**config.mk**
```make
export PLATFORM = asap7
export DESIGN_NAME = hex_display_ctrl
export DESIGN_NICKNAME = d
export VERILOG_FILES = /design/src/rtl/hex_display_ctrl.sv
export SDC_FILE = /design/constraint.sdc
export NUM_CORES = 1
export LEC_CHECK = 0
export BUFFER_PORTS_ARGS = -buffer_cell BUFx4_ASAP7_75t_R
export CAP_MARGIN = 20
export CORE_ASPECT_RATIO = 0.9
export CORE_MARGIN = 1
export CORE_UTILIZATION = 50
export CORNER = BC
export DETAILED_ROUTE_END_ITERATION = 8
export PLACE_DENSITY = 0.74
export SYNTH_ARGS = -nofsm -noshare
export SYNTH_HDL_FRONTEND = slang
export SYNTH_SLANG_ARGS = --single-unit
```
**constraint.sdc**
```tcl
# times in ps, capacitances in fF
create_clock -name clk -period 210 [get_ports clk]
set_input_delay 31.5 -clock clk [delete_from_list [all_inputs] [get_ports clk]]
set_output_delay 31.5 -clock clk [all_outputs]
set_load 1 [all_outputs]
```
**src/rtl/hex_display_ctrl.sv**
```systemverilog
// hex_display_ctrl
//
// Avalon-MM slave driving NUM_DIGITS active-low seven-segment displays.
// Each digit shows either a hardware-decoded hex nibble or a raw segment
// pattern, can blink at BLINK_HZ, and all digits share a PWM brightness.
//
// Ports:
//   clk            system clock, rising edge
//   reset_n        asynchronous active-low reset
//   avs_address    word address (0x0 CTRL, 0x1 DECODE_MASK, 0x2 BLINK_MASK,
//                  0x3 VALUE, 0x4+i RAW_i)
//   avs_read       read strobe (read latency 1)
//   avs_write      write strobe
//   avs_writedata  write data
//   avs_readdata   registered read data, holds between reads
//   hex_out        registered segment outputs, active-low, digit i at
//                  [7i+6:7i], bit order g..a
module hex_display_ctrl #(
  parameter int NUM_DIGITS  = 6,
  parameter int CLK_FREQ_HZ = 50000000,
  parameter int BLINK_HZ    = 2,
  parameter int PWM_BITS    = 4
) (
  input  logic                    clk,
  input  logic                    reset_n,
  input  logic [3:0]              avs_address,
  input  logic                    avs_read,
  input  logic                    avs_write,
  input  logic [31:0]             avs_writedata,
  output logic [31:0]             avs_readdata,
  output logic [7*NUM_DIGITS-1:0] hex_out
);

  localparam int BLINK_DIV = CLK_FREQ_HZ / (2 * BLINK_HZ);
  // A divider of 1 still needs a 1-bit counter so the port widths stay legal.
  localparam int BCNT_W = (BLINK_DIV > 1) ? $clog2(BLINK_DIV) : 1;
  localparam logic [BCNT_W-1:0] BLINK_LAST = BCNT_W'(BLINK_DIV - 1);

  // Active-high g..a segment pattern for a hex nibble.
  function automatic logic [6:0] hex_decode(input logic [3:0] nib);
    logic [6:0] seg;
    case (nib)
      4'h0:    seg = 7'h3F;
      4'h1:    seg = 7'h06;
      4'h2:    seg = 7'h5B;
      4'h3:    seg = 7'h4F;
      4'h4:    seg = 7'h66;
      4'h5:    seg = 7'h6D;
      4'h6:    seg = 7'h7D;
      4'h7:    seg = 7'h07;
      4'h8:    seg = 7'h7F;
      4'h9:    seg = 7'h6F;
      4'hA:    seg = 7'h77;
      4'hB:    seg = 7'h7C;
      4'hC:    seg = 7'h39;
      4'hD:    seg = 7'h5E;
      4'hE:    seg = 7'h79;
      default: seg = 7'h71;
    endcase
    return seg;
  endfunction

  // Register file
  logic                         enable_q,     enable_d;
  logic [PWM_BITS-1:0]          duty_q,       duty_d;
  logic [NUM_DIGITS-1:0]        dec_mask_q,   dec_mask_d;
  logic [NUM_DIGITS-1:0]        blink_mask_q, blink_mask_d;
  logic [4*NUM_DIGITS-1:0]      value_q,      value_d;
  logic [NUM_DIGITS-1:0][6:0]   raw_q,        raw_d;

  // Free-running timebases
  logic [BCNT_W-1:0]            blink_cnt_q,  blink_cnt_d;
  logic                         blink_phase_q, blink_phase_d;
  logic [PWM_BITS-1:0]          pwm_cnt_q,    pwm_cnt_d;

  // Bus and display outputs
  logic [31:0]                  readdata_q,   readdata_d;
  logic [7*NUM_DIGITS-1:0]      hex_q,        hex_d;

  logic [31:0]                  rd_data;
  logic                         pwm_on;
  logic [NUM_DIGITS-1:0][6:0]   seg_lit;
  logic [NUM_DIGITS-1:0]        blank;

  // Only some write-data bits are stored; the rest are intentionally dropped.
  logic unused_wdata;
  assign unused_wdata = ^avs_writedata;

  // Register writes. Bits beyond what each register implements are dropped,
  // and addresses with no backing register are ignored.
  always_comb begin
    enable_d     = enable_q;
    duty_d       = duty_q;
    dec_mask_d   = dec_mask_q;
    blink_mask_d = blink_mask_q;
    value_d      = value_q;
    raw_d        = raw_q;
    if (avs_write) begin
      case (avs_address)
        4'h0: begin
          enable_d = avs_writedata[0];
          duty_d   = avs_writedata[4 +: PWM_BITS];
        end
        4'h1: dec_mask_d   = avs_writedata[NUM_DIGITS-1:0];
        4'h2: blink_mask_d = avs_writedata[NUM_DIGITS-1:0];
        4'h3: value_d      = avs_writedata[4*NUM_DIGITS-1:0];
        default: begin
          for (int i = 0; i < NUM_DIGITS; i++) begin
            if (int'(avs_address) == i + 4) raw_d[i] = avs_writedata[6:0];
          end
        end
      endcase
    end
  end

  // Read mux works from the current (pre-write) register values, so a
  // simultaneous read and write of one location returns the old contents.
  always_comb begin
    rd_data = '0;
    case (avs_address)
      4'h0: begin
        rd_data[0]             = enable_q;
        rd_data[4 +: PWM_BITS] = duty_q;
      end
      4'h1: rd_data[NUM_DIGITS-1:0]   = dec_mask_q;
      4'h2: rd_data[NUM_DIGITS-1:0]   = blink_mask_q;
      4'h3: rd_data[4*NUM_DIGITS-1:0] = value_q;
      default: begin
        for (int i = 0; i < NUM_DIGITS; i++) begin
          if (int'(avs_address) == i + 4) rd_data[6:0] = raw_q[i];
        end
      end
    endcase
  end

  assign readdata_d = avs_read ? rd_data : readdata_q;

  // Blink prescaler: phase flips each time the counter wraps, giving equal
  // on and off halves of BLINK_DIV cycles. Register writes never touch it.
  always_comb begin
    blink_cnt_d   = blink_cnt_q + 1'b1;
    blink_phase_d = blink_phase_q;
    if (blink_cnt_q == BLINK_LAST) begin
      blink_cnt_d   = '0;
      blink_phase_d = ~blink_phase_q;
    end
  end

  // PWM counter wraps naturally; all-ones duty is forced fully on so the top
  // setting really is 100% rather than (2^N-1)/2^N.
  assign pwm_cnt_d = pwm_cnt_q + 1'b1;
  assign pwm_on    = (&duty_q) | (pwm_cnt_q < duty_q);

  always_comb begin
    seg_lit = '0;
    blank   = '0;
    for (int i = 0; i < NUM_DIGITS; i++) begin
      seg_lit[i] = dec_mask_q[i] ? hex_decode(value_q[4*i +: 4]) : raw_q[i];
      blank[i]   = ~enable_q | ~pwm_on | (blink_mask_q[i] & blink_phase_q);
    end
  end

  always_comb begin
    hex_d = '1;
    for (int i = 0; i < NUM_DIGITS; i++) begin
      hex_d[7*i +: 7] = blank[i] ? 7'h7F : ~seg_lit[i];
    end
  end

  always_ff @(posedge clk or negedge reset_n) begin
    if (!reset_n) begin
      enable_q      <= 1'b1;
      duty_q        <= '1;
      dec_mask_q    <= '1;
      blink_mask_q  <= '0;
      value_q       <= '0;
      raw_q         <= '0;
      blink_cnt_q   <= '0;
      blink_phase_q <= 1'b0;
      pwm_cnt_q     <= '0;
      readdata_q    <= '0;
      hex_q         <= '1;
    end else begin
      enable_q      <= enable_d;
      duty_q        <= duty_d;
      dec_mask_q    <= dec_mask_d;
      blink_mask_q  <= blink_mask_d;
      value_q       <= value_d;
      raw_q         <= raw_d;
      blink_cnt_q   <= blink_cnt_d;
      blink_phase_q <= blink_phase_d;
      pwm_cnt_q     <= pwm_cnt_d;
      readdata_q    <= readdata_d;
      hex_q         <= hex_d;
    end
  end

  assign avs_readdata = readdata_q;
  assign hex_out      = hex_q;

endmodule

```
**asap7_excerpts/config.mk**
```make
# From asap7/config.mk (excerpt)
# A value set with ?= is a default, which the design's own settings replace.
export DONT_USE_CELLS          = *x1p*_ASAP7* *xp*_ASAP7*
export DONT_USE_CELLS          += SDF* ICG*
export PLACE_DENSITY ?= 0.60
export MIN_ROUTING_LAYER       ?= M2
export MIN_CLK_ROUTING_LAYER   ?= M4
export MAX_ROUTING_LAYER       ?= M7
```
**asap7_excerpts/tech.lef**
```lef
# From asap7/lef/asap7_tech_1x_201209.lef (excerpt)
LAYER M2
  TYPE ROUTING ;
  DIRECTION HORIZONTAL ;
  WIDTH 0.018 ;
  PITCH 0.045 0.036 ;
END M2
LAYER M3
  TYPE ROUTING ;
  DIRECTION VERTICAL ;
  PITCH 0.036 ;
  WIDTH 0.018 ;
END M3
LAYER M4
  TYPE ROUTING ;
  DIRECTION HORIZONTAL ;
  PITCH 0.048 ;
  WIDTH 0.024 ;
END M4
LAYER M5
  TYPE ROUTING ;
  DIRECTION VERTICAL ;
  PITCH 0.048 ;
  WIDTH 0.024 ;
END M5
LAYER M6
  TYPE ROUTING ;
  DIRECTION HORIZONTAL ;
  PITCH 0.064 ;
  WIDTH 0.032 ;
END M6
LAYER M7
  TYPE ROUTING ;
  DIRECTION VERTICAL ;
  PITCH 0.064 ;
  WIDTH 0.032 ;
  TYPE ROUTING ;
  DIRECTION VERTICAL ;
END M7
# From asap7/lef/asap7sc7p5t_28_R_1x_220121a.lef (excerpt)
SITE asap7sc7p5t
  CLASS CORE ;
  SIZE 0.054 BY 0.270 ;
END asap7sc7p5t
```
**asap7_excerpts/setRC.tcl**
```tcl
# From asap7/setRC.tcl (excerpt)
# Resistance in kohm and capacitance in fF, per um of wire. Final timing uses extracted values instead.
set_layer_rc -layer M2 -resistance 4.62311E-02 -capacitance 1.84542E-01
set_layer_rc -layer M3 -resistance 3.63251E-02 -capacitance 1.53955E-01
set_layer_rc -layer M4 -resistance 2.03083E-02 -capacitance 1.89434E-01
set_layer_rc -layer M5 -resistance 1.93005E-02 -capacitance 1.71593E-01
set_layer_rc -layer M6 -resistance 1.18619E-02 -capacitance 1.76146E-01
set_layer_rc -layer M7 -resistance 1.25311E-02 -capacitance 1.47030E-01
set_wire_rc -signal -resistance 3.23151E-02 -capacitance 1.73323E-01
set_wire_rc -clock -resistance 5.13971E-02 -capacitance 1.44549E-01
```
**asap7_excerpts/cells.lib**
```liberty
/* Excerpt of the cell library that the flow read, with its values unchanged. It holds, for a
   selection of cell families, the type with the most instances after synthesis of run 1. It also
   covers part of the worst setup path after synthesis of run 1. Delay tables are given for some
   arcs of that path. Units and nominal conditions, the same in each file, are given once. Other
   cells, attributes and tables are omitted. */
/* asap7/lib/NLDM/asap7sc7p5t_AO_RVT_FF_nldm_211120.lib.gz */
library (asap7sc7p5t_AO_RVT_FF_nldm_211120) {
  delay_model : table_lookup;
  capacitive_load_unit (1,ff);
  leakage_power_unit : "1pW";
  time_unit : "1ps";
  voltage_unit : "1V";
  nom_temperature : 0;
  nom_voltage : 0.77;
  operating_conditions (PVT_0P77V_0C) {
    process : 1;
    temperature : 0;
    voltage : 0.77;
  }
  cell (AO21x1_ASAP7_75t_R) {
    area : 0.08748;
    leakage_power () {
      value : 82.0151;
    }
    pin (Y) {
      direction : output;
      function : "(A1 * A2) + (B)";
      max_capacitance : 46.08;
    }
    pin (A1) {
      direction : input;
      capacitance : 0.620008;
    }
    pin (A2) {
      direction : input;
      capacitance : 0.634173;
    }
    pin (B) {
      direction : input;
      capacitance : 0.634463;
    }
  }
}
/* asap7/lib/NLDM/asap7sc7p5t_INVBUF_RVT_FF_nldm_220122.lib.gz */
library (asap7sc7p5t_INVBUF_RVT_FF_nldm_211120) {
  cell (BUFx2_ASAP7_75t_R) {
    area : 0.0729;
    leakage_power () {
      value : 86.9786;
    }
    pin (Y) {
      direction : output;
      function : "A";
      max_capacitance : 92.16;
    }
    pin (A) {
      direction : input;
      capacitance : 0.577042;
    }
  }
  cell (INVx1_ASAP7_75t_R) {
    area : 0.04374;
    leakage_power () {
      value : 32.6162;
    }
    pin (Y) {
      direction : output;
      function : "!A";
      max_capacitance : 46.08;
    }
    pin (A) {
      direction : input;
      capacitance : 0.683716;
    }
  }
}
/* asap7/lib/NLDM/asap7sc7p5t_SIMPLE_RVT_FF_nldm_211120.lib.gz */
library (asap7sc7p5t_SIMPLE_RVT_FF_nldm_250407) {
  lu_table_template (delay_template_7x7) {
    variable_1 : input_net_transition;
    variable_2 : total_output_net_capacitance;
  }
  cell (NAND2x1_ASAP7_75t_R) {
    area : 0.08748;
    cell_leakage_power : 73.0228;
    leakage_power () {
      value : 73.0228;
    }
    pin (Y) {
      direction : output;
      function : "(!A) + (!B)";
      max_capacitance : 46.08;
    }
    pin (A) {
      direction : input;
      capacitance : 1.07898;
    }
    pin (B) {
      direction : input;
      capacitance : 1.08055;
    }
  }
  cell (OR4x1_ASAP7_75t_R) {
    area : 0.10206;
    pin (Y) {
      direction : output;
      function : "(A) + (B) + (C) + (D)";
      max_capacitance : 46.08;
      timing () {
        related_pin : "C";
        timing_sense : positive_unate;
        timing_type : combinational;
        cell_fall (delay_template_7x7) {
          index_1 ("5, 10, 20, 40, 80, 160, 320");
          index_2 ("0.72, 1.44, 2.88, 5.76, 11.52, 23.04, 46.08");
          values ( \
            "25.011, 27.8934, 32.5978, 40.5182, 54.6336, 81.568, 134.871", \
            "25.9044, 28.7735, 33.4832, 41.4054, 55.5268, 82.4623, 135.765", \
            "27.6714, 30.5369, 35.2469, 43.1719, 57.2928, 84.2386, 137.544", \
            "30.6466, 33.6204, 38.3894, 46.3987, 60.5524, 87.5018, 140.802", \
            "35.292, 38.3431, 43.2666, 51.441, 65.8672, 92.9728, 146.29", \
            "43.4682, 46.7068, 51.8352, 60.2463, 74.8031, 102.075, 155.58", \
            "58.0273, 61.5575, 67.1063, 75.9418, 90.8791, 118.162, 171.656" \
          );
        }
      }
    }
    pin (A) {
      direction : input;
      capacitance : 0.65693;
    }
    pin (B) {
      direction : input;
      capacitance : 0.613645;
    }
    pin (C) {
      direction : input;
      capacitance : 0.612334;
    }
    pin (D) {
      direction : input;
      capacitance : 0.630443;
    }
  }
}
/* asap7/lib/NLDM/asap7sc7p5t_SEQ_RVT_FF_nldm_220123.lib */
library (asap7sc7p5t_SEQ_RVT_FF_nldm_220123) {
  lu_table_template (delay_template_7x7) {
    variable_1 : input_net_transition;
    variable_2 : total_output_net_capacitance;
  }
  cell (DFFASRHQNx1_ASAP7_75t_R) {
    area : 0.37908;
    leakage_power () {
      value : 190.671;
    }
    pin (QN) {
      direction : output;
      function : "IQN";
      max_capacitance : 46.08;
      timing () {
        related_pin : "CLK";
        timing_sense : non_unate;
        timing_type : rising_edge;
        cell_fall (delay_template_7x7) {
          index_1 ("5, 10, 20, 40, 80, 160, 320");
          index_2 ("0.72, 1.44, 2.88, 5.76, 11.52, 23.04, 46.08");
          values ( \
            "36.5224, 40.4407, 46.7566, 56.3899, 71.9257, 99.6584, 153.253", \
            "38.0546, 41.9779, 48.2945, 57.9249, 73.4601, 101.169, 154.744", \
            "40.8568, 44.7739, 51.0991, 60.73, 76.2625, 103.966, 157.508", \
            "45.0069, 48.9207, 55.2367, 64.8754, 80.4174, 108.155, 161.747", \
            "50.5199, 54.4289, 60.7485, 70.3828, 85.9414, 113.695, 167.257", \
            "57.7569, 61.6462, 67.9493, 77.5765, 93.1119, 120.851, 174.49", \
            "66.8251, 70.6945, 76.9778, 86.5942, 102.135, 129.85, 183.41" \
          );
        }
      }
    }
    pin (CLK) {
      direction : input;
      capacitance : 0.503152;
    }
    pin (D) {
      direction : input;
      capacitance : 0.623429;
    }
    pin (RESETN) {
      direction : input;
      capacitance : 0.802909;
    }
    pin (SETN) {
      direction : input;
      capacitance : 1.16446;
    }
    ff (IQN,IQNN) {
      clear : "!SETN";
      clocked_on : "CLK";
      next_state : "!D";
      preset : "!RESETN";
    }
  }
}
```
Yosys cells after proc, flatten, opt, wreduce, memory -nomap -nowiden --
Memories as Yosys holds them, arrays and structs flattened. Cells that the tools add are included.
Word-level totals: flip-flop bits (word level) 178, output and inout bits 74, input port bits 40, logic and storage cells 98, bits in read-only memories 672, memories kept 6
Operators by class: add/sub/neg operators 2, mux-type cells 25, $lt $le $gt $ge 1, reductions and logical operators 14, bitwise logic cells 24, equal/unequal tests 10
Memory list:
- (no name shown) | words 16, width 7, rd ports 1, clocked after Yosys merged registers in 0, wr ports 0, line 42 | case (nib)
- (no name shown) | words 16, width 7, rd ports 1, clocked after Yosys merged registers in 0, wr ports 0, line 42
- (no name shown) | words 16, width 7, rd ports 1, clocked after Yosys merged registers in 0, wr ports 0, line 42
- (no name shown) | words 16, width 7, rd ports 1, clocked after Yosys merged registers in 0, wr ports 0, line 42
- (no name shown) | words 16, width 7, rd ports 1, clocked after Yosys merged registers in 0, wr ports 0, line 42
- (no name shown) | words 16, width 7, rd ports 1, clocked after Yosys merged registers in 0, wr ports 0, line 42
Operators by type and width (number):
- 7-bit 2-to-1 mux | 18
- 7-bit inverter | 6
- 24-bit by 1-bit adder with 24-bit output, second input constant | 1
- 24-bit equality test, second input constant | 1
- 4-bit equality test, second input constant | 6
- 24-bit 2-to-1 mux | 1
- 3-bit AND reduction | 6
- 16-bit 2-to-1 mux | 1
- 3-bit one-hot mux with 4 select lines | 1
- 4-bit by 2-bit equality test with 1-bit output, second input constant | 2
- 1-bit OR | 8
- 2-bit one-hot mux with 4 select lines | 1
- 2-bit AND reduction | 4
- 1-bit AND | 6
- 4-bit by 1-bit adder with 4-bit output, second input constant | 1
- 4-bit by 1-bit equality test with 1-bit output, second input constant | 1
- 4-bit zero test | 1
- 4-bit < comparator | 1
- 1-bit inverter | 4
- 1-bit one-hot mux with 4 select lines | 1
- 4-bit AND reduction | 1
- 4-bit OR reduction | 1
- 1-bit one-hot mux with 3 select lines | 1
- 1-bit one-hot mux with 2 select lines | 1
- 2-bit OR reduction | 1

Logic depth before layout (Yosys ltp) --
Gate-level depths: netlist of run 1.
depth after elaboration 8, depth in mapped cells 8, mapped depth without buffers 5

Worst setup path after synthesis of run 1 --
OpenSTA, ideal clock, no wires.
path type reg2reg, start point reg blink_cnt_q[0], end point reg blink_cnt_q[20], slack -17.3 ps, clock period less this slack 227.3 ps, buffers on the path 0, data required time 195.4 ps, arrival time 212.8 ps, cell stages (with the launch flop) 6, library setup time 14.6 ps, cells stage by stage DFFASRHQNx1 > OR5x1 > OR4x1 > OR4x1 > XOR2x2 > AND2x4
Between the ends: longest elaborated chain between the ends 2, elaborated cells on any way between the ends 3, those cells by class add/sub (1); eq/ne (1); mux (1)
Ends and longest elaborated chain:
- from (decl) | line 72 | logic [BCNT_W-1:0] blink_cnt_q, blink_cnt_d;
- from (signal assigned) | line 190 | blink_cnt_q <= blink_cnt_d;
- 24-bit by 1-bit adder with 24-bit output or 24-bit equality test (tied branches) | line 141, 143
- 24-bit 2-to-1 mux * | line 143 | if (blink_cnt_q == BLINK_LAST) begin
- via blink_cnt_d[20] | line 72
Mark *: on every way through the listed nets, which the timed path passes. The rest lies on a longest branch. A chain may end at the register's enable or synchronous reset.

Worst setup path in the final report of run 1 --
start point reg blink_cnt_q[0], end point reg blink_cnt_q[23]
The elaborated chain is that of the path after synthesis.

Cells and area after synthesis of run 1, for the excerpt's cell types --
Cells by type:
- DFFASRHQNx1 | number 178, area of all instances 67.476 µm²
- INVx1 | number 133, area of all instances 5.817 µm²
- AO21x1 | number 111, area of all instances 9.710 µm²
- NAND2x1 | number 90, area of all instances 7.873 µm²
- BUFx2 | number 75, area of all instances 5.468 µm²
- OR4x1 | number 17, area of all instances 1.735 µm²
- other types (29) | number 422, area of all instances 44.877 µm²
- total | number 1026, area of all instances 142.957 µm²

Cell delays on the worst setup path before layout of run 1 --
OpenSTA, ideal clock, no wires.
Start of the path: path type reg2reg, launch clock arrival 0.0 ps
Arc by arc:
- DFFASRHQNx1 | arc CLK to QN, transitions rise to fall, input slew 0.0 ps, fanout 5, output load 3.98 fF, arc delay 48.9 ps, output arrival 48.9 ps
- OR5x1 | arc E to Y, transitions fall to fall, input slew 32.1 ps, fanout 6, output load 4.18 fF, arc delay 47.4 ps, output arrival 96.3 ps
- OR4x1 | arc B to Y, transitions fall to fall, input slew 28.9 ps, fanout 6, output load 4.15 fF, arc delay 39.7 ps, output arrival 136.0 ps
- OR4x1 | arc C to Y, transitions fall to fall, input slew 27.0 ps, fanout 3, output load 2.76 fF, arc delay 35.9 ps, output arrival 171.9 ps
- XOR2x2 | arc B to Y, transitions fall to rise, input slew 20.4 ps, fanout 1, output load 1.09 fF, arc delay 27.8 ps, output arrival 199.7 ps
- AND2x4 | arc B to Y, transitions rise to rise, input slew 8.2 ps, fanout 1, output load 0.62 fF, arc delay 13.0 ps, output arrival 212.8 ps
End of the path: arrival time 212.8 ps, data required time 195.4 ps, slack -17.3 ps

==> impl_metrics.yaml, run 1 <==
layout:
  fin_util: 0.614
  seq_area_um2: 67.5
  n_antenna_cell: 0
  stdcell_area_um2: 174
  fillers: 1521
  multi_input_area_um2: 63.9
  layout-drive-gt1-share: 0.327
  nets: 1404
  fin_cells: 1495
  syn_to_final_growth_pct: 21.5
critical_path:
  slowest_delay_ps: 44
  crit_chain: "OR5x1, OR4x1, BUFx3, OR4x1, XNOR2x1, AND2x2"
  crit_family: "simple AND/OR/NAND/NOR gates"
  cpMostUsedCell: "OR4x1"
  cp_num_buf_inv: 1
  crit_type: "flop to flop"
  cp_slowest_cell: "DFFASRHQNx1"
  startpoint_type: "flop"
  critPathCaptureType: "flop"
  critical_path_arrival_ps: 256
  worst-path-max-fanout: 4
  cp.required_ps: 260
placed_design:
  dp.cells: 1414
  gp_congestion: 0.574
  io_buffers: 97
  hpwl_um: 2200
  place_area_um2: 165
power:
  ir_drop_mv: 6.99
  sw_frac_of_total: 0.324
  p_sw_mw: 1.46
  power_density_nw_per_um2: 26000
  pwr-share-seq: 0.382
  leakagePower_nw: 91.7
  combPwrFrac: 0.378
  p_total_mw: 4.52
  p_clk_frac: 0.240
  power.internal_mw: 3.06
timing:
  setup_viol: 0
  finalCritPeriodShare: 0.981
  skew_ps: 6.01
  fmax_mhz: 4860
  hold_slack_ps: 6.58
  relSlewSlack: 0.667
  hold_viol_final: 0
  period_minus_slack_ps: 206
  drv_slew: 0
  worst_pin_slew_ps: 106
synth:
  synthArstFlopShare: 1.00
  synth_seq_cells: 178
  ys_types: 35
  yosysSeqAreaShare: 0.472
  synth_top_cell_area_share: 0.472
  synth.avg_cell_area_um2: 0.139
  syn_area_um2: 143
  synthFlopType: "DFFASRHQNx1"
  synth.largest_area_cell: "DFFASRHQNx1"
  yosys_warnings: 1
  synthCells: 1026
  synthTopCellsByArea: "DFFASRHQNx1 (47%), AO21x1 (6.8%), NAND2x1 (5.5%)"
detailed_routing:
  post_drt_wl_per_cell_um: 2.00
  drt_iter0_markers: 409
  drc: 0
  drt-pass1-iter-count: 5
  vias: 10500
  ant_nets: 0
  postRouteWirelength_um: 2990
  routed_via_density: 7.02
global_route:
  grt_pass1_wl_um: 4700
  overflow: 0
  grt_max_degree: 30
  grt_util_all_layers: 0.103
  grt_pass1_vias: 9299
clock_tree:
  clock_tree.buffer_depth: 2
  htree_levels: 4
  insertion_delay_ps: 65
  clk_pin_slew_ps: 14
  cts_buffers: 17
  clock-sinks: 178
  root_buffer: "BUFx4"
  cts_tree: "built"
run_status:
  status: "finished clean"
die:
  boundaryPins: 114
  coreArea_um2: 283
  die_w_um: 19.8
  die_area_um2: 358
  fp.dieH_um: 18.0
  row_count: 59
  start_util: 0.505
hold_path:
  hold_path.class: "input pin to flop"
job:
  cap_violations: 0
[metal layers]
layer | part of all wire | up-vias | global-route usage | routed length [um]
M6 | 0 | 0 | 0 | 0
M2 | 0.35 | 5774 | 0.241 | 1050
M7 | 0 | - | 0 | 0
M3 | 0.51 | 701 | 0.211 | 1530
M5 | 0.033 | 0 | 0.0287 | 99
M4 | 0.11 | 97 | 0.0238 | 315
M1 | - | 3917 | - | -
[cells in the mapped netlist (6+ instances only)]
cell and number:
AO221x1 32, DFFASRHQNx1 178, INVx1 133, OR4x1 17
NAND2x1 90, XOR2x2 18, MAJx2 6, OAI21x1 22
AO21x1 111, OA211x2 7, OA21x2 73, AND3x1 38
OR3x1 55, XNOR2x2 8, OR2x2 41, OA22x2 16
AND4x1 13, BUFx2 75, NOR2x1 39, AND2x2 30
[final timing paths]
check / start / to / slack (ps) / cells after the start
hold / removal: avs_writedata[2] / blink_mask_q[2]$_DFFE_PN0P_ / 7 / 3
min in group asynchronous: reset_n / raw_q[23]$_DFFE_PN0P_ / 12 / 3
max in group asynchronous: reset_n / raw_q[29]$_DFFE_PN0P_ / 112 / 5
setup reg to reg: blink_cnt_q[0]$_DFF_PN0_ / blink_cnt_q[23]$_DFF_PN0_ / 4 / 6
setup / recovery: blink_cnt_q[0]$_DFF_PN0_ / blink_cnt_q[23]$_DFF_PN0_ / 4 / 6
hold reg to reg: pwm_cnt_q[0]$_DFF_PN0_ / pwm_cnt_q[0]$_DFF_PN0_ / 38 / 0
[cells by family after synthesis]
family                     Yosys count  synth area share
other                                2          0.000612
DFF                                178             0.472
adders and majority gates            6           0.00551
buffers and inverters              210            0.0802
xor gates and xnor gates            27            0.0304
and+or+nand+nor                    328             0.205
AOI/OAI and AO/OA                  275             0.206
[stage by stage]
stage / worst slack (ps) / TNS (ps)
after floorplan: -12.7 / -20.2
after global placement: 3.63 / 0
after detailed placement: 1.77 / 0
after CTS: 0.0243 / 0
after global routing: -0.164 / -0.164
final: 4.08 / 0
[what timing repair did]
item                                    in CTS  in global routing
endpoints found under the setup margin       1                  3
hold buffers                                47                  0
gates resized for setup                      0                  0
setup buffers                                0                  2
pin swaps                                    1                  1
hold endpoints to repair                   110                  0
[worst min-delay path, cell delays in order]
cell	delay [ps]
BUFx2	10
BUFx4	22
OA21x2	19
[power groups by stage]
stage	Combinational [mW]	Clock, mW	Sequential (mW)
floorplan	1.32	0	1.65
global placement	1.68	0	1.75
detailed placement	1.69	0	1.75
CTS	1.71	1.09	1.73
global route	1.79	1.13	1.74
finish	1.71	1.08	1.73
[placed cells by master, fill, tap and decap left out, types with 30 or more instances in the layout]
| cell | synthesis | final |
|---|---|---|
| NAND2x1 | 90 | 90 |
| NOR2x1 | 39 | 39 |
| BUFx4 | 0 | 98 |
| OR2x2 | 41 | 41 |
| AO21x1 | 111 | 111 |
| AO221x1 | 32 | 32 |
| OA21x2 | 73 | 73 |
| AND2x2 | 30 | 30 |
| INVx1 | 133 | 133 |
| AND3x1 | 38 | 38 |
| BUFx2 | 75 | 49 |
| TIEHIx1 | 1 | 178 |
| DFFASRHQNx1 | 178 | 178 |
| OR3x1 | 55 | 54 |
| BUFx3 | 2 | 63 |
[sequential cells by signal (all words and copies together) (netlist names)]
name / count
hex_out: 42
raw_q: 42
avs_readdata: 24
blink_cnt_q: 24
value_q: 24
blink_mask_q: 6
dec_mask_q: 6
duty_q: 4
pwm_cnt_q: 4
blink_phase_q: 1
enable_q: 1
[cell type report]
type | count | share of cell area
Inverter | 133 | 0.0335
Clock inverter | 9 | 0.00613
Tap cell | 118 | 0.0198
Tie cell | 186 | 0.0468
Clock buffer | 23 | 0.0246
Timing Repair Buffer | 212 | 0.113
Sequential cell | 178 | 0.388
Multi-Input combinational cell | 636 | 0.368
No activity file was read; power rests on OpenSTA's default activity.
==> run 2: changes to the inputs <==
REMOVE_ABC_BUFFERS = 1   (was unset)
==> impl_metrics.yaml, run 2 (synthesis gave the netlist of run 1 again) <==
die:
  fp.dieH_um: 18.0
  row_count: 59
  start_util: 0.505
  boundaryPins: 114
  coreArea_um2: 283
  die_w_um: 19.8
  die_area_um2: 358
global_route:
  grt_max_degree: 33
  grt_pass1_wl_um: 4750
  overflow: 0
  grt_pass1_vias: 9391
  grt_util_all_layers: 0.104
detailed_routing:
  drt-pass1-iter-count: 4
  drc: 0
  post_drt_wl_per_cell_um: 2.00
  postRouteWirelength_um: 2990
  ant_nets: 0
  vias: 10500
  highest_layer: "M5"
  drt_iter0_markers: 336
  m2_length_um: 1050
  wl_m4_um: 348
  routed_via_density: 7.05
  route.m3.wl_um: 1510
clock_tree:
  htree_levels: 4
  cts_tree: "built"
  root_buffer: "BUFx4"
  clock-sinks: 178
  insertion_delay_ps: 66
  clk_pin_slew_ps: 15
  clock_tree.buffer_depth: 2
  cts_buffers: 17
layout:
  nets: 1407
  stdcell_area_um2: 174
  fin_util: 0.613
  n_antenna_cell: 0
  syn_to_final_growth_pct: 21.4
  final_cell_mix: "DFFASRHQNx1 (178), TIEHIx1 (178), INVx1 (133), AO21x1 (111), BUFx4 (98)"
  layout-drive-gt1-share: 0.327
power:
  ir_drop_mv: 7.73
  p_total_mw: 4.48
  power_density_nw_per_um2: 25800
  leakagePower_nw: 92.0
timing:
  finalCritPeriodShare: 1.00
  setup_viol: 0
  relSlewSlack: 0.691
  drv_slew: 0
  period_minus_slack_ps: 210
  worst_pin_slew_ps: 98.8
  hold_viol_final: 0
  fin_setup_tns_ps: 0
  rsz0062_at_grt: "yes"
  fmax_mhz: 4760
  setup_ws_ps: 0.0152
  skew_ps: 5.55
placed_design:
  gp_congestion: 0.604
  dp_worst_setup_slack_ps: -2.82
  hpwl_um: 2180
  place_area_um2: 165
  io_buffers: 97
critical_path:
  worst-path-max-fanout: 5
  crit_family: "simple AND/OR/NAND/NOR gates"
  cp_slowest_cell: "DFFASRHQNx1"
  startpoint_type: "flop"
  cp.required_ps: 260
  slowest_delay_ps: 43
  critical_path_arrival_ps: 260
  r2r-start: "blink_cnt_q[0]$_DFF_PN0_"
  ff2ff_path_depth: 6
  r2r_slack_ps: 0.02
  crit_type: "flop to flop"
  critPathCaptureType: "flop"
  crit_chain: "OR5x1, OR4x1, BUFx3, OR2x2, XOR2x2, AND2x2"
  regToRegEndpoint: "blink_cnt_q[18]$_DFF_PN0_"
  cp_num_buf_inv: 1
run_status:
  status: "finished clean"
hold_path:
  min_path_cells: 3
  hold_path.class: "input pin to flop"
  hold_path_startpoint: "avs_read"
  holdPathEnd: "avs_readdata[22]$_DFFE_PN0P_"
job:
  cap_violations: 0
## run 2: cell count changes in the layout (fill, tap and decap cells not counted)
cell / previous run / this run
INVx3: 1 / 5
BUFx6f: 5 / 8
BUFx8: 3 / 0
BUFx2: 49 / 47
INVx4: 3 / 1
BUFx12: 1 / 2
CKINVDCx5p33: 1 / 0
INVx5: 4 / 5
## run 2: timing repair
action                     4_1_cts  5_1_grt
cloned                           0        0
pin swaps                        4        4
hold endpoints to repair       121        0
setup buffers                    4        0
hold buffers                    47        0
setup endpoints to repair        4        4
gates resized for setup          0        1
## run 2: how the worst max path moves through the flow
stage,to,cells after the start,start
6_report,blink_cnt_q[18]$_DFF_PN0_,6,blink_cnt_q[0]$_DFF_PN0_
5_1_grt,blink_cnt_q[18]$_DFF_PN0_,6,blink_cnt_q[0]$_DFF_PN0_
4_1_cts,blink_cnt_q[18]$_DFF_PN0_,6,blink_cnt_q[4]$_DFF_PN0_
3_5_place_dp,blink_cnt_q[18]$_DFF_PN0_,6,blink_cnt_q[0]$_DFF_PN0_
3_3_place_gp,blink_cnt_q[18]$_DFF_PN0_,6,blink_cnt_q[0]$_DFF_PN0_
2_1_floorplan,value_q[0]$_DFFE_PN0P_,5,avs_address[2]
## run 2: layer usage
metal / up-vias / GRT usage
M7: - / 0
M6: 0 / 0
M5: 0 / 0.0258
M4: 100 / 0.0269
M3: 701 / 0.207
M2: 5821 / 0.250
M1: 3920 / -
## run 2: power breakdown
| part | switching (mW) | internal [mW] | total, mW |
|---|---|---|---|
| Clock | 0.498 | 0.547 | 1.05 |
| Combinational | 0.713 | 0.998 | 1.71 |
| Sequential | 0.252 | 1.48 | 1.73 |
| Total | 1.46 | 3.02 | 4.48 |
## run 2: layout make-up
class                           count  area, um2
Fill cell                        1439        109
Sequential cell                   178       67.5
Multi-Input combinational cell    636       63.9
Timing Repair Buffer              215       20.0
Tie cell                          186       8.14
Inverter                          133       5.82
Clock buffer                       19       3.83
Tap cell                          118       3.44
Clock inverter                     11      0.962
## run 2: per-stage QoR
step	std cells	hold WS (ps)
after floorplan	1133	5.71
after detailed placement	1415	38.2
after CTS	1496	2.69
final	1496	2.59
after global placement	1415	37.9
after global routing	1496	1.11
## run 2: worst reg2reg max path, stage by stage (launching register included)
cell and delay, ps:
DFFASRHQNx1 43, OR5x1 43, OR4x1 32, BUFx3 17, OR2x2 21, XOR2x2 24
AND2x2 14
==> run 3: changes to the inputs <==
HOLD_SLACK_MARGIN = 10.0   (was unset)
==> impl_metrics.yaml, run 3 (synthesis gave the netlist of run 1 again) <==
clock_tree:
  clock-sinks: 178
  clk_pin_slew_ps: 14
  htree_levels: 4
  root_buffer: "BUFx4"
  cts_tree: "built"
  insertion_delay_ps: 66
  clock_tree.buffer_depth: 2
  cts_buffers: 17
global_route:
  grt_pass1_wl_um: 4850
  grt_util_all_layers: 0.106
  overflow: 0
  grt_pass1_vias: 9559
  grt_max_degree: 33
layout:
  syn_to_final_growth_pct: 23.0
  final_cell_mix: "DFFASRHQNx1 (178), TIEHIx1 (178), INVx1 (133), AO21x1 (111), BUFx4 (98)"
  nets: 1437
  layout-drive-gt1-share: 0.342
  n_antenna_cell: 0
  fillers: 1445
  stdcell_area_um2: 176
detailed_routing:
  postRouteWirelength_um: 3070
  m2_length_um: 1030
  wl_m4_um: 394
  route.m3.wl_um: 1560
  ant_nets: 0
  drt_iter0_markers: 373
  post_drt_wl_per_cell_um: 2.01
  vias: 10800
  drc: 0
  routed_via_density: 7.05
  drt-pass1-iter-count: 5
die:
  start_util: 0.505
  die_area_um2: 358
  die_w_um: 19.8
  fp.dieH_um: 18.0
  row_count: 59
  coreArea_um2: 283
  boundaryPins: 114
timing:
  fmax_mhz: 4760
  fin_setup_tns_ps: 0
  period_minus_slack_ps: 210
  rsz0062_at_grt: "yes"
  hold_viol_final: 0
  setup_viol: 0
  drv_slew: 0
  hold_slack_ps: 16.2
  setup_ws_ps: 0.0342
  skew_ps: 5.38
  finalCritPeriodShare: 1.00
  relSlewSlack: 0.625
  worst_pin_slew_ps: 120
placed_design:
  io_buffers: 97
  hpwl_um: 2180
  gp_congestion: 0.604
  place_area_um2: 165
  dp_worst_setup_slack_ps: -2.82
hold_path:
  hold_path.class: "input pin to flop"
power:
  p_total_mw: 4.53
  leakagePower_nw: 93.3
  ir_drop_mv: 7.75
  sw_frac_of_total: 0.327
  pwr-share-seq: 0.382
  combPwrFrac: 0.387
  power_density_nw_per_um2: 25800
  power.internal_mw: 3.05
  p_sw_mw: 1.48
  p_clk_frac: 0.232
critical_path:
  crit_type: "flop to flop"
  cp.required_ps: 260
  startpoint_type: "flop"
  critPathCaptureType: "flop"
  worst-path-max-fanout: 5
  critical_path_arrival_ps: 260
job:
  cap_violations: 0
run_status:
  status: "finished clean"
run 3: final timing paths:
| kind | endpoint | from | slack (ps) | cells past startpoint |
|---|---|---|---|---|
| setup / recovery | blink_cnt_q[18]$_DFF_PN0_ | blink_cnt_q[0]$_DFF_PN0_ | 0.03 | 6 |
| hold / removal | dec_mask_q[0]$_DFFE_PN1P_ | avs_writedata[0] | 16 | 4 |
| setup reg to reg | blink_cnt_q[18]$_DFF_PN0_ | blink_cnt_q[0]$_DFF_PN0_ | 0.03 | 6 |
| hold reg to reg | pwm_cnt_q[0]$_DFF_PN0_ | pwm_cnt_q[0]$_DFF_PN0_ | 38 | 0 |
| max in group asynchronous | dec_mask_q[1]$_DFFE_PN1P_ | reset_n | 99 | 5 |
| min in group asynchronous | avs_readdata[19]$_DFFE_PN0P_ | reset_n | 27 | 5 |
run 3: timing repair:
item / CTS / global route
endpoints found under the hold margin: 125 / 0
hold buffers: 77 / 0
pin swaps: 4 / 4
setup buffers: 4 / 0
gates resized for setup: 0 / 1
setup endpoints to repair: 4 / 4
run 3: power by group through the flow:
stage	clock network, mW	registers (mW)	logic (mW)
4_1_cts	1.05	1.73	1.75
6_report	1.05	1.73	1.75
3_5_place_dp	0	1.75	1.69
2_1_floorplan	0	1.78	1.12
3_3_place_gp	0	1.75	1.68
5_1_grt	1.09	1.74	1.83
run 3: cell type report:
cell class / instances / area, um2 / area share
tie cells: 186 / 8.14 / 0.0463
flip-flops and latches: 178 / 67.5 / 0.384
multi-input cells: 636 / 63.9 / 0.364
well taps: 118 / 3.44 / 0.0196
clock buffers: 19 / 3.83 / 0.0218
inverters: 133 / 5.82 / 0.0331
repair buffers: 245 / 22.2 / 0.126
clock inverters: 11 / 0.962 / 0.00547
run 3: metal layers:
metal  share of wire  up-vias  global-route usage
M2              0.34     5874               0.251
M6                 0        0                   0
M3              0.51      805               0.216
M1                 -     3980                   -
M4              0.13      105              0.0294
M7                 0        -                   0
M5             0.028        0              0.0254
run 3: metrics by stage:
step                       util  std cells
after floorplan               -       1133
after global placement    0.583       1415
after detailed placement  0.583       1415
after CTS                 0.621       1526
after global routing      0.621       1526
final                     0.621       1526
run 3: worst max-delay path, stage by stage, from the launching register on:
cell and delay (ps):
DFFASRHQNx1 43, OR5x1 43, OR4x1 31, BUFx3 17
OR2x2 20, XOR2x2 24, AND2x2 14
